==> src/rtl/fetch_pc_unit.sv <==
// fetch_pc_unit: program counter with LUT-relative branches and an IDLE/RUN/HALT sequencer
// Ports: clk, reset (async, active-high); start, branch, how_high, take, halt_req, stall (sequencing inputs);
// lut_we, lut_idx, lut_data (offset table write port); prog_ctr, running, done, cycles (registered outputs)
module fetch_pc_unit #(
  parameter int PCW = 10,
  parameter int LUTN = 4,
  parameter int CNTW = 16
) (
  input  logic            clk,
  input  logic            reset,
  input  logic            start,
  input  logic            branch,
  input  logic [1:0]      how_high,
  input  logic            take,
  input  logic            halt_req,
  input  logic            stall,
  input  logic            lut_we,
  input  logic [1:0]      lut_idx,
  input  logic [PCW-1:0]  lut_data,
  output logic [PCW-1:0]  prog_ctr,
  output logic            running,
  output logic            done,
  output logic [CNTW-1:0] cycles
);
  typedef enum logic [1:0] {IDLE, RUN, HALT} state_t;
  state_t state;
  logic [PCW-1:0] lut [LUTN];
  always_ff @(posedge clk or posedge reset) begin
    if (reset) begin
      state <= IDLE;
      prog_ctr <= '0;
      cycles <= '0;
      running <= 1'b0;
      done <= 1'b0;
      for (int i = 0; i < LUTN; i++) lut[i] <= '0;
    end else begin
      if (lut_we) lut[lut_idx] <= lut_data;
      if (state != RUN) begin
        if (start) begin
          state <= RUN;
          running <= 1'b1;
          done <= 1'b0;
          prog_ctr <= '0;
          cycles <= '0;
        end
      end else if (!stall) begin
        cycles <= &cycles ? cycles : cycles + 1'b1;
        if (halt_req) begin
          state <= HALT;
          running <= 1'b0;
          done <= 1'b1;
        end else begin
          // lut read sees the pre-write value, so a same-cycle write lands next cycle
          prog_ctr <= (branch && take) ? prog_ctr + lut[how_high] : prog_ctr + 1'b1;
        end
      end
    end
  end
endmodule

==> config.mk <==
export PLATFORM = asap7
export DESIGN_NAME = fetch_pc_unit
export DESIGN_NICKNAME = d
export VERILOG_FILES = /design/src/rtl/fetch_pc_unit.sv
export SDC_FILE = /design/constraint.sdc
export NUM_CORES = 1
export LEC_CHECK = 0
export BUFFER_PORTS_ARGS = -buffer_cell BUFx2_ASAP7_75t_R
export CAP_MARGIN = 20
export CORE_MARGIN = 1.2
export CORE_UTILIZATION = 40
export CORNER = WC
export DETAILED_ROUTE_END_ITERATION = 12
export GPL_ROUTABILITY_DRIVEN = 0
export HOLD_SLACK_MARGIN = 8.0
export PLACE_DENSITY = 0.6
export SYNTH_ARGS = -nofsm -noshare
export SYNTH_HDL_FRONTEND = slang
export SYNTH_SLANG_ARGS = --single-unit
export TNS_END_PERCENT = 30
==> constraint.sdc <==
# times in ps, capacitances in fF
create_clock -name clk -period 2150 [get_ports clk]
set_input_delay 430 -clock clk [delete_from_list [all_inputs] [get_ports clk]]
set_output_delay 430 -clock clk [all_outputs]
set_load 2 [all_outputs]
# [Word-level counts from Yosys, hierarchy flattened]
# Index checks and enable logic that the tools add are counted.
[totals] register_bits=70 latch_bits=0 ram_bits=0 romBits=0 input_bits=22 out_inout_bits=28 wordCells=56 memories=0
[op_classes] n_addsub=3 mul=0 div=0 order_cmp=3 n_eq_ne=5 n_shift=0 n_mux=27 bitwise=2 n_reduce_logical=7
[op_table] cell="10-bit two-way mux" count=8
[op_table] cell="16-bit two-way mux" count=4
[op_table] cell="40-bit bitwise mux" count=1
[op_table] cell="10-bit binary-select mux with 2-bit select" count=1
[op_table] cell="10-bit demux with 2-bit select" count=1
[op_table] cell="16-bit by 1-bit adder with 16-bit output, second input constant" count=1
[op_table] cell="16-bit AND reduction" count=1
[op_table] cell="10-bit by 1-bit adder with 10-bit output, second input constant" count=1
[op_table] cell="10-bit adder" count=1
[op_table] cell="3-bit AND reduction" count=3
[op_table] cell="1-bit two-way mux" count=8
[op_table] cell="2-bit two-way mux" count=4
[op_table] cell="3-bit greater-or-equal comparator, second input constant" count=2
[op_table] cell="2-bit by 1-bit != test with 1-bit output, second input constant" count=3
[op_table] cell="2-bit NOT with 3-bit output" count=2
[op_table] cell="2-bit != test, second input constant" count=2
[op_table] cell="3-bit by 1-bit < comparator with 1-bit output, second input constant" count=1
[op_table] cell="1-bit logical AND" count=2
[op_table] cell="2-bit nonzero test" count=1

# [Logic depth before layout (Yosys ltp)]
# Gate-level depths: netlist of run 1.
[depth] depth_word=9 ltp_mapped=13 depth_no_buf=12

# [Least setup slack after synthesis of run 1]
# Ideal clock, no wire load.
[synth_timing] path_kind="input-to-reg" startpoint="input port how_high[1]" endpoint="register prog_ctr[8]" setup_time_ps=36.2 arrival_time_ps=1023.4 t_required_ps=2113.8 path_slack_ps=1090.4 path_stages=13 path_buffers=1 cell_sequence="BUFx2 INVx1 AO21x1 AOI221x1 FAx1 INVx1 OR3x1 AO32x1 AO32x1 OA211x2 OR4x1 NAND3x1 AO221x1"
[synth_between] elab_chain_len=9
[synth_rtl] item="from (decl)" line="13" rtl="input logic [1:0] how_high,"
[synth_rtl] item="2-bit NOT with 3-bit output (implied by the code)" line="54" rtl="prog_ctr <= (branch && take) ? prog_ctr + lut[how_high] : prog_ctr + 1'b1;"
[synth_rtl] item="10-bit binary-select mux with 2-bit select" line="54"
[synth_rtl] item="10-bit two-way mux (implied by the code) (2 in a row)" line="54"
[synth_rtl] item="10-bit adder" line="54"
[synth_rtl] item="10-bit two-way mux" line="54"
[synth_rtl] item="10-bit two-way mux" line="48" rtl="if (halt_req) begin"
[synth_rtl] item="10-bit two-way mux" line="46" rtl="end else if (!stall) begin"
[synth_rtl] item="10-bit two-way mux" line="38" rtl="if (state != RUN) begin"
[synth_rtl] item="to (signal assigned)" line="54"
[synth_rtl] item="to (decl)" line="20" rtl="output logic [PCW-1:0] prog_ctr,"
# Every way passes these cells. The select of a mux whose other input is x is not followed.
# A chain may end at the register's enable or synchronous reset.

# [Worst setup path in the final report of run 1]
# Same ends and word-level chain as after synthesis.

==> results by group, run 1 <==
Run status
  – Status: completed

Timing
  – Final Setup Violations: 0
  – Max Slew Vio Count: 0
  – Final-report hold violation count: 0
  – Crit share post-route: 51.07%
  – Fin crit period: 1098 ps
  – Headroom to the max-slew limit: 26.71%
  – Unrepaired setup endpoints after global routing: no
  – Total Negative Setup Slacks: 0 ps
  – Maximum achievable frequency: 910.7 MHz
  – Worst clock skew: 6.146 ps
  – Worst slew pin tran: 234.5 ps

Critical path
  – Peak fanout along the critical path: 41
  – WP buf/inv: 3
  – Max stage delay cell, worst path: BUFx2_ASAP7_75t_R
  – Critical path type: input pin to flop
  – Required time at the worst-slack endpoint: 2211 ps
  – Reg2Reg Depth: 9
  – Critical path's top delay family: compound AO/OA/AOI/OAI gates
  – Critical path data arrival time: 1159 ps
  – Crit path largest cell delay: 94 ps
  – Critical Path End Type: flop
  – CP Capture Point: prog_ctr[8]
  – Setup slack of the most critical reg-to-reg path: 1412 ps
  – Worst reg2reg path startpoint: cycles[4]
  – Startpoint of the most critical setup path: how_high[1]
  – Reg-to-Reg End: cycles[13]
  – Cells along the critical path: BUFx2 -> INVx1 -> AO21x1 -> AOI221x1 -> FAx1 -> INVx1 -> OR3x1 -> AO32x1 -> AO32x1 -> OA211x2 -> OR4x1 -> NAND3x1 -> AO221x1
  – Number of stages on the worst setup path: 13
  – Crit start category: input pin

Floorplan
  – Total number of placement rows: 45
  – Vert. Die Dim: 14.84 µm
  – Core region area: 150.2 µm²
  – Initial core utilization: 41.20%
  – Overall die width: 14.84 µm
  – I/O pin total: 50
  – Die Area: 220.2 µm²

Clocking
  – Number of sinks handled by clock tree synthesis: 68
  – H-tree depth: 3
  – TritonCTS buffer count: 9
  – CTS root buffer: BUFx4_ASAP7_75t_R
  – Post-CTS Hold Fix Bufs: 0
  – Setup bufs post-CTS: 0
  – Skew-Pair Late Insertion Delay: 92 ps
  – Clock tree from TritonCTS: built
  – Max clock buf depth: 2
  – Post_cts resized: 0
  – Clock input transition at the sequential cells of the worst setup and hold paths: 30 ps

Final layout
  – Final-layout fill cell count: 789
  – Non-filler cells in the finished layout: 660
  – Antenna fix cells: 0
  – Final core occ: 47.65%
  – Multi-input combinational cell area: 32.29 µm²
  – FF/Latch Area: 25.78 µm²
  – Fraction of final layout cells sized beyond drive strength 1: 35.09%
  – Nets@finish: 589
  – Top library cells by usage in the layout, fill and taps aside: DFFASRHQNx1_ASAP7_75t_R (68), TIEHIx1_ASAP7_75t_R (68), OA21x2_ASAP7_75t_R (66)
  – Area growth syn-to-layout: 15.64%

Power
  – Part of the total power dissipated in sequential elements: 40.5%
  – Switching part of the total: 36.15%
  – Comb pwr share: 40.0%
  – Psw: 0.03610 mW
  – Part of the power in the clock network: 19.6%
  – Internal cell power: 0.06306 mW
  – Power Density: 1395 nW/µm²
  – Maximum vdd ir drop: 0.3143 mV
  – Static Leak: 683.1 nW

Detailed routing
  – WL M3: 569 µm
  – Wirelength, routed: 1.218 mm
  – First-iteration detailed-routing DRC count: 95
  – Post-route ant nets: 0
  – Drt via density: 6.750
  – Number of optimization iterations in the first detailed-route pass: 4
  – M2 wire length: 519 µm
  – Post-detailed-route DRC marker count: 0
  – Detail Route M4 WL: 86 µm
  – Vias after detailed routing: 4,455
  – Average detailed-routed wire length per instance: 1.845 µm

Global routing
  – Total gr overflow: 0
  – Gr usage total: 6.886%
  – Maximum number of pins on one net before global-route repair: 42
  – Number of global-route vias before repair: 4,086
  – First-pass GRT wire length: 1.995 mm

Place
  – Number of instances in the placed design: 645
  – PortBufs: 49
  – Half-perimeter wire length of the detailed placement result: 909.9 µm

Synthesis
  – Gate count of the mapped netlist: 453
  – Post-synth design cell area: 61.91 µm²
  – Yosys synthesis warning count: 1
  – Mean instance size in the synthesized netlist: 0.1367 µm²
  – Synth unique cells: 37
  – Async S/R FF share, synth: 100.0%
  – Synthesized flop and latch total: 68
  – Predominant post-synthesis flop cell: DFFASRHQNx1_ASAP7_75t_R
  – Part of the Yosys area used for sequential elements: 41.64%

Worst hold path
  – Worst min-delay path category: flop to flop

Flow run
  – MaxCap Viol Count: 0
## worst min path at each step
stage | startpoint | to | slack [ps] | cells after the start
2_1_floorplan | prog_ctr[9] | prog_ctr[9] | 80 | 1
3_3_place_gp | prog_ctr[9] | prog_ctr[9] | 83 | 1
3_5_place_dp | prog_ctr[9] | prog_ctr[9] | 83 | 1
4_1_cts | prog_ctr[9] | prog_ctr[9] | 83 | 1
5_1_grt | prog_ctr[9] | prog_ctr[9] | 85 | 1
6_report | prog_ctr[9] | prog_ctr[9] | 82 | 1
## stage by stage
| step | hold WS [ps] | area, µm² | setup slack, ps | power (mW) |
|---|---|---|---|---|
| 2_1_floorplan | 79.72 | 64.84 | 1090 | 0.07306 |
| 3_3_place_gp | 83.04 | 70.00 | 973.6 | 0.08058 |
| 3_5_place_dp | 83.38 | 70.00 | 951.4 | 0.08108 |
| 4_1_cts | 83.26 | 71.59 | 1051 | 0.1007 |
| 5_1_grt | 85.46 | 71.59 | 1024 | 0.1045 |
| 6_report | 82.25 | 71.59 | 1052 | 0.09985 |
## synth_stat cells, drive strengths merged, types with 3 or more instances
library cell | number | area, µm²
XNOR2 | 6 | 0.9623
AO22 | 3 | 0.3937
AOI211 | 3 | 0.5249
OAI21 | 20 | 2.333
AO32 | 7 | 0.8165
AOI21 | 6 | 0.6998
NOR2 | 12 | 1.108
BUF | 19 | 1.429
OA21 | 66 | 6.736
OR4 | 4 | 0.4082
DFFASRHQN | 68 | 25.78
AO221 | 3 | 0.4374
INV | 54 | 2.362
AND4 | 5 | 0.5103
AO21 | 22 | 1.925
NAND2 | 63 | 5.511
OR3 | 20 | 1.750
AND3 | 5 | 0.4374
OA211 | 24 | 2.799
OR2 | 9 | 0.7873
AND2 | 18 | 1.575
## cells by family after synthesis
logic type                 share of synthesized area (%)
AOI/OAI and AO/OA                                  29.32
and+or+nand+nor                                    20.49
buffers and inverters                              6.123
DFF                                                41.64
xor gates and xnor gates                           1.813
adders and majority gates                         0.5417
other                                            0.07065
## sequential cells by signal (all words and copies together) (netlist names)
register  cells
prog_ctr     10
state         2
lut          40
cycles       16
## power groups by stage
stage	registers, mW	logic, mW	clock network [mW]
global route	0.0410	0.0423	0.0213
global placement	0.0410	0.0396	0
floorplan	0.0401	0.0329	0
CTS	0.0405	0.0401	0.0201
finish	0.0404	0.0399	0.0196
detailed placement	0.0411	0.0400	0
## final cells by class
type / count / area share [%]
multi-input combinational: 311 / 45.11
sequential: 68 / 36.01
timing repair buffer: 54 / 5.499
tie: 68 / 4.155
tap: 90 / 3.666
inverter: 54 / 3.340
clock buffer: 14 / 2.118
clock inverter: 1 / 0.1018
## layer usage
layer	vias up	share of wire, %	global-route usage, %
M6	0	0	0
M3	183	47	13.00
M7	-	0	0
M4	43	7.1	2.159
M1	1715	-	-
M2	2514	43	16.20
M5	0	3.4	2.323
(Power assumes the default switching activity.)
==> run 2, diff against run 1 <==
--- a/config.mk
+++ b/config.mk
@@ -13,7 +13,7 @@
 export DETAILED_ROUTE_END_ITERATION = 12
 export GPL_ROUTABILITY_DRIVEN = 0
 export HOLD_SLACK_MARGIN = 8.0
-export PLACE_DENSITY = 0.6
+export PLACE_DENSITY = 0.62
 export SYNTH_ARGS = -nofsm -noshare
 export SYNTH_HDL_FRONTEND = slang
 export SYNTH_SLANG_ARGS = --single-unit
==> constraint.sdc (replaced) <==
# times in ps, capacitances in fF
create_clock -name clk -period 990 [get_ports clk]
set_input_delay 198 -clock clk [delete_from_list [all_inputs] [get_ports clk]]
set_output_delay 198 -clock clk [all_outputs]
set_load 2 [all_outputs]
==> run 2 against run 1 <==
Global-route usage is 0.12 points lower. Largest cell class unchanged. Design area is 0.22% higher. Sequential power is 120% higher. Clock skew is 0.46 ps higher. Critical endpoint unchanged. Critical path depth stayed put. Hold slack worse by 0.50 ps. First-iteration DRC count is 12% lower. Combinational power is 120% higher.
==> results by group, run 2 (synthesis gave the netlist of run 1 again) <==
Run status
  – Status: completed

Flow run
  – MaxCap Viol Count: 0

Clocking
  – H-tree depth: 3
  – Skew-Pair Late Insertion Delay: 93 ps
  – TritonCTS buffer count: 9
  – Setup bufs post-CTS: 0
  – Number of sinks handled by clock tree synthesis: 68
  – Clock tree from TritonCTS: built
  – CTS root buffer: BUFx4_ASAP7_75t_R
  – Post_cts resized: 0
  – Max clock buf depth: 2
  – Clock input transition at the sequential cells of the worst setup and hold paths: 35 ps
  – Post-CTS Hold Fix Bufs: 0

Timing
  – Max Slew Vio Count: 0
  – PnR worst setup slack: 207.8 ps
  – Total Negative Setup Slacks: 0 ps
  – Crit share post-route: 79.01%
  – Worst slew pin tran: 270.7 ps
  – Fin crit period: 782.2 ps
  – Worst clock skew: 6.601 ps
  – Headroom to the max-slew limit: 15.42%
  – Final Setup Violations: 0
  – Final-report hold violation count: 0
  – Maximum achievable frequency: 1278 MHz
  – Unrepaired setup endpoints after global routing: no

Power
  – Static Leak: 686.3 nW
  – Switching part of the total: 37.12%
  – Maximum vdd ir drop: 0.7851 mV
  – Internal cell power: 0.1369 mW
  – Part of the power in the clock network: 20.7%
  – Power Density: 3050 nW/µm²
  – Part of the total power dissipated in sequential elements: 39.9%
  – Psw: 0.08124 mW
  – Comb pwr share: 39.4%
  – Sum of internal, switching and leakage power: 0.2189 mW

Detailed routing
  – First-iteration detailed-routing DRC count: 84
  – Average detailed-routed wire length per instance: 1.820 µm
  – Vias after detailed routing: 4,449
  – Post-detailed-route DRC marker count: 0
  – Wirelength, routed: 1.203 mm
  – Post-route ant nets: 0
  – Drt via density: 6.731
  – Number of optimization iterations in the first detailed-route pass: 2

Worst hold path
  – Min-Delay Endpoint: prog_ctr[9]
  – Worst min-delay path category: flop to flop
  – Hold path cells: 1
  – Critical hold path startpoint: prog_ctr[9]

Critical path
  – Crit start category: input pin
  – Worst reg2reg path startpoint: cycles[4]
  – Critical path type: input pin to flop
  – Reg-to-Reg End: cycles[1]
  – Reg2Reg Depth: 9
  – Peak fanout along the critical path: 12
  – Critical Path End Type: flop
  – Required time at the worst-slack endpoint: 1053 ps
  – Critical path data arrival time: 846 ps
  – Setup slack of the most critical reg-to-reg path: 251 ps

Floorplan
  – Total number of placement rows: 45
  – Core region area: 150.2 µm²
  – Overall die width: 14.84 µm
  – Initial core utilization: 41.20%
  – I/O pin total: 50
  – Die Area: 220.2 µm²
  – Vert. Die Dim: 14.84 µm

Final layout
  – Fraction of final layout cells sized beyond drive strength 1: 35.20%
  – Nets@finish: 589
  – Area growth syn-to-layout: 15.90%
  – Final-layout fill cell count: 774
  – Flip-flop count of the largest register after layout: 40
  – Non-filler cells in the finished layout: 661
  – Largest registers: lut x40, cycles x16, prog_ctr x10
  – Antenna fix cells: 0
  – Post-layout instance area: 71.75 µm²
  – Register with the most flip-flops: lut
  – Top library cells by usage in the layout, fill and taps aside: DFFASRHQNx1_ASAP7_75t_R (68), TIEHIx1_ASAP7_75t_R (68), OA21x2_ASAP7_75t_R (66)

Global routing
  – Gr usage total: 6.762%
  – Maximum number of pins on one net before global-route repair: 40
  – Total gr overflow: 0
  – Number of global-route vias before repair: 4,058
  – First-pass GRT wire length: 1.969 mm

Place
  – PortBufs: 49
  – Pre-CTS setup slack: 107.9 ps
  – Half-perimeter wire length of the detailed placement result: 899.3 µm
  – Cell area after placement: 70.00 µm²
  – Number of instances in the placed design: 645
## run 2: changes by cell type in the layout (fill, tap and decap cells not counted)
cell               change
INVx5_ASAP7_75t_R      +3
BUFx2_ASAP7_75t_R      -2
## run 2: routing by layer
| metal | vias up | routed length (µm) | track usage [%] |
|---|---|---|---|
| M7 | - | 0 | 0 |
| M6 | 0 | 0 | 0 |
| M5 | 0 | 30 | 2.012 |
| M4 | 40 | 94 | 2.422 |
| M3 | 201 | 559 | 12.74 |
| M2 | 2491 | 518 | 15.90 |
| M1 | 1717 | - | - |
## run 2: area by class of cell
cell class / count / area, µm² / area share [%]
clock inverters: 4 / 0.3791 / 0.5283
inverters: 54 / 2.391 / 3.333
repair buffers: 54 / 3.937 / 5.487
tie cells: 68 / 2.974 / 4.145
well taps: 90 / 2.624 / 3.658
clock buffers: 12 / 1.371 / 1.910
flip-flops and latches: 68 / 25.78 / 35.93
multi-input cells: 311 / 32.29 / 45.01
## run 2: power groups by stage
stage | Sequential [mW] | Clock [mW] | Combinational (mW)
floorplan | 0.0869 | 0 | 0.0710
global placement | 0.0888 | 0 | 0.0855
detailed placement | 0.0887 | 0 | 0.0864
CTS | 0.0874 | 0.0464 | 0.0866
global route | 0.0886 | 0.0486 | 0.0910
finish | 0.0873 | 0.0454 | 0.0862
## run 2: worst max-delay path by stage
stage	start	to	cells past startpoint
floorplan	how_high[1]	prog_ctr[8]	13
global placement	how_high[0]	prog_ctr[8]	13
CTS	how_high[0]	prog_ctr[8]	13
global route	how_high[0]	prog_ctr[8]	13
finish	how_high[0]	prog_ctr[8]	13
detailed placement	how_high[0]	prog_ctr[8]	13
## run 2: worst max-delay path: stages
cell,delay (ps)
BUFx2_ASAP7_75t_R,43
INVx1_ASAP7_75t_R,53
AND2x2_ASAP7_75t_R,55
AOI221x1_ASAP7_75t_R,42
FAx1_ASAP7_75t_R,57
INVx1_ASAP7_75t_R,40
OR3x1_ASAP7_75t_R,48
AO32x1_ASAP7_75t_R,46
AO32x1_ASAP7_75t_R,56
OA211x2_ASAP7_75t_R,64
OR4x1_ASAP7_75t_R,69
NAND3x1_ASAP7_75t_R,29
AO221x1_ASAP7_75t_R,41
## run 2: through the flow
stage               hold slack, ps  util [%]
global route                 87.32     47.75
floorplan                    79.72         -
CTS                          82.76     47.75
finish                       81.75     47.75
detailed placement           83.22     46.59
global placement             82.83     46.59
==> run 3, diff against run 2 <==
--- a/config.mk
+++ b/config.mk
@@ -13,7 +13,7 @@
 export DETAILED_ROUTE_END_ITERATION = 12
 export GPL_ROUTABILITY_DRIVEN = 0
 export HOLD_SLACK_MARGIN = 8.0
-export PLACE_DENSITY = 0.62
+export PLACE_DENSITY = 0.6
 export SYNTH_ARGS = -nofsm -noshare
 export SYNTH_HDL_FRONTEND = slang
 export SYNTH_SLANG_ARGS = --single-unit
==> constraint.sdc (replaced) <==
# times in ps, capacitances in fF
create_clock -name clk -period 800 [get_ports clk]
set_input_delay 160 -clock clk [delete_from_list [all_inputs] [get_ports clk]]
set_output_delay 160 -clock clk [all_outputs]
set_load 2 [all_outputs]
==> run 3 against run 2 <==
Via count is essentially flat. Setup slack lost 150 ps. Critical path depth is 4 lower. Die area stayed put. Sequential share of layout area shrank 0.22 points. First-iteration DRC count increased by 33%. Non-clock buffer count is 6 higher. Sequential cell count unchanged. Critical path type is now flop to flop. Largest cell class unchanged.
==> results by group, run 3 (synthesis gave the netlist of run 1 again) <==
Detailed routing
  – Wirelength, routed: 1.234 mm
  – Post-detailed-route DRC marker count: 0
  – Number of optimization iterations in the first detailed-route pass: 6
  – Vias after detailed routing: 4,445
  – Drt via density: 6.664
  – Average detailed-routed wire length per instance: 1.850 µm
  – Post-route ant nets: 0
  – First-iteration detailed-routing DRC count: 112

Critical path
  – WP buf/inv: 0
  – Required time at the worst-slack endpoint: 865 ps
  – Crit path largest cell delay: 118 ps
  – Reg2Reg Depth: 9
  – Max stage delay cell, worst path: DFFASRHQNx1_ASAP7_75t_R
  – Crit start category: flop
  – Critical path type: flop to flop
  – Critical path's top delay family: simple AND/OR/NAND/NOR gates
  – Critical Path End Type: flop
  – Number of stages on the worst setup path: 9
  – Cells along the critical path: OR5x1 -> OR4x1 -> OR3x1 -> OR4x1 -> OR3x1 -> OA21x2 -> NOR2x2 -> AO21x1 -> OA21x2
  – Critical path data arrival time: 804 ps
  – Peak fanout along the critical path: 15

Power
  – Static Leak: 692.4 nW
  – Power Density: 3758 nW/µm²
  – Internal cell power: 0.1714 mW
  – Sum of internal, switching and leakage power: 0.2713 mW
  – Switching part of the total: 36.56%
  – Psw: 0.09918 mW
  – Comb pwr share: 39.4%
  – Maximum vdd ir drop: 0.9303 mV
  – Part of the total power dissipated in sequential elements: 39.8%
  – Part of the power in the clock network: 20.8%

Clocking
  – TritonCTS buffer count: 9
  – Post_cts resized: 0
  – Max clock buf depth: 2
  – Setup bufs post-CTS: 0
  – CTS root buffer: BUFx4_ASAP7_75t_R
  – Post-CTS Hold Fix Bufs: 0
  – H-tree depth: 3
  – Clock input transition at the sequential cells of the worst setup and hold paths: 33 ps
  – Clock tree from TritonCTS: built
  – Number of sinks handled by clock tree synthesis: 68
  – Skew-Pair Late Insertion Delay: 92 ps

Final layout
  – Largest registers: lut x40, cycles x16, prog_ctr x10
  – Register with the most flip-flops: lut
  – Final core occ: 48.04%
  – Fraction of final layout cells sized beyond drive strength 1: 35.88%
  – Non-filler cells in the finished layout: 667
  – Top library cells by usage in the layout, fill and taps aside: DFFASRHQNx1_ASAP7_75t_R (68), TIEHIx1_ASAP7_75t_R (68), OA21x2_ASAP7_75t_R (66)
  – Area growth syn-to-layout: 16.60%
  – Flip-flop count of the largest register after layout: 40
  – Nets@finish: 595
  – Antenna fix cells: 0

Place
  – PortBufs: 49
  – Half-perimeter wire length of the detailed placement result: 912.9 µm
  – Number of instances in the placed design: 651

Global routing
  – Gr usage total: 6.966%
  – First-pass GRT wire length: 2.012 mm
  – Number of global-route vias before repair: 4,033
  – Total gr overflow: 0
  – Maximum number of pins on one net before global-route repair: 50

Timing
  – Worst clock skew: 6.123 ps
  – Max Slew Vio Count: 0
  – Headroom to the max-slew limit: 26.74%
  – Worst slew pin tran: 234.4 ps
  – Fin crit period: 739.2 ps
  – Crit share post-route: 92.40%
  – Final-report hold violation count: 0
  – Maximum achievable frequency: 1353 MHz
  – Unrepaired setup endpoints after global routing: no
  – Final Setup Violations: 0

Floorplan
  – Die Area: 220.2 µm²
  – I/O pin total: 50
  – Overall die width: 14.84 µm
  – Total number of placement rows: 45
  – Core region area: 150.2 µm²
  – Initial core utilization: 41.20%
  – Vert. Die Dim: 14.84 µm

Run status
  – Status: completed

Worst hold path
  – Worst min-delay path category: input pin to flop
  – Hold path cells: 2

Flow run
  – MaxCap Viol Count: 0
==> run 3: cell count changes in the layout (fill, tap and decap cells not counted), sizes merged <==
cell	delta
INV	-1
BUF	+7
==> run 3: power by group through the flow <==
| stage | clock network [mW] | logic, mW | registers (mW) |
|---|---|---|---|
| 2_1_floorplan | 0 | 0.0878 | 0.108 |
| 3_3_place_gp | 0 | 0.106 | 0.110 |
| 3_5_place_dp | 0 | 0.107 | 0.110 |
| 4_1_cts | 0.0572 | 0.108 | 0.108 |
| 5_1_grt | 0.0602 | 0.113 | 0.110 |
| 6_report | 0.0563 | 0.107 | 0.108 |
==> run 3: area by class of cell <==
cell class | instances | area [µm²]
well taps | 90 | 2.624
inverters | 54 | 2.391
flip-flops and latches | 68 | 25.78
clock inverters | 3 | 0.2333
repair buffers | 60 | 4.374
multi-input cells | 311 | 32.29
fillers | 863 | 78.06
clock buffers | 13 | 1.516
tie cells | 68 | 2.974
==> run 3: routing by layer <==
layer | track usage [%] | wire (µm) | vias up
M7 | 0 | 0 | -
M6 | 0 | 0 | 0
M5 | 2.616 | 40 | 0
M4 | 2.071 | 85 | 42
M3 | 12.85 | 569 | 211
M2 | 16.61 | 539 | 2464
M1 | - | - | 1728
==> run 3: through the flow <==
step                area [µm²]  setup slack [ps]  TNS, ps  hold WS, ps
floorplan                64.84             10.43        0        79.72
global placement         70.44             10.88        0        83.26
detailed placement       70.44            -1.063   -1.063        83.52
CTS                      72.19             59.73        0        77.34
global route             72.19             40.68        0        73.07
finish                   72.19             60.82        0        80.83
==> run 3: worst paths after layout <==
kind / startpoint / to / slack (ps)
min in group asynchronous: reset / lut[23] / 121
max in group asynchronous: reset / lut[37] / 504
worst min register to register: prog_ctr[9] / prog_ctr[9] / 83
worst max register to register: cycles[4] / cycles[13] / 61
worst min-delay path: start / state[1] / 81
worst max-delay path: cycles[4] / cycles[13] / 61
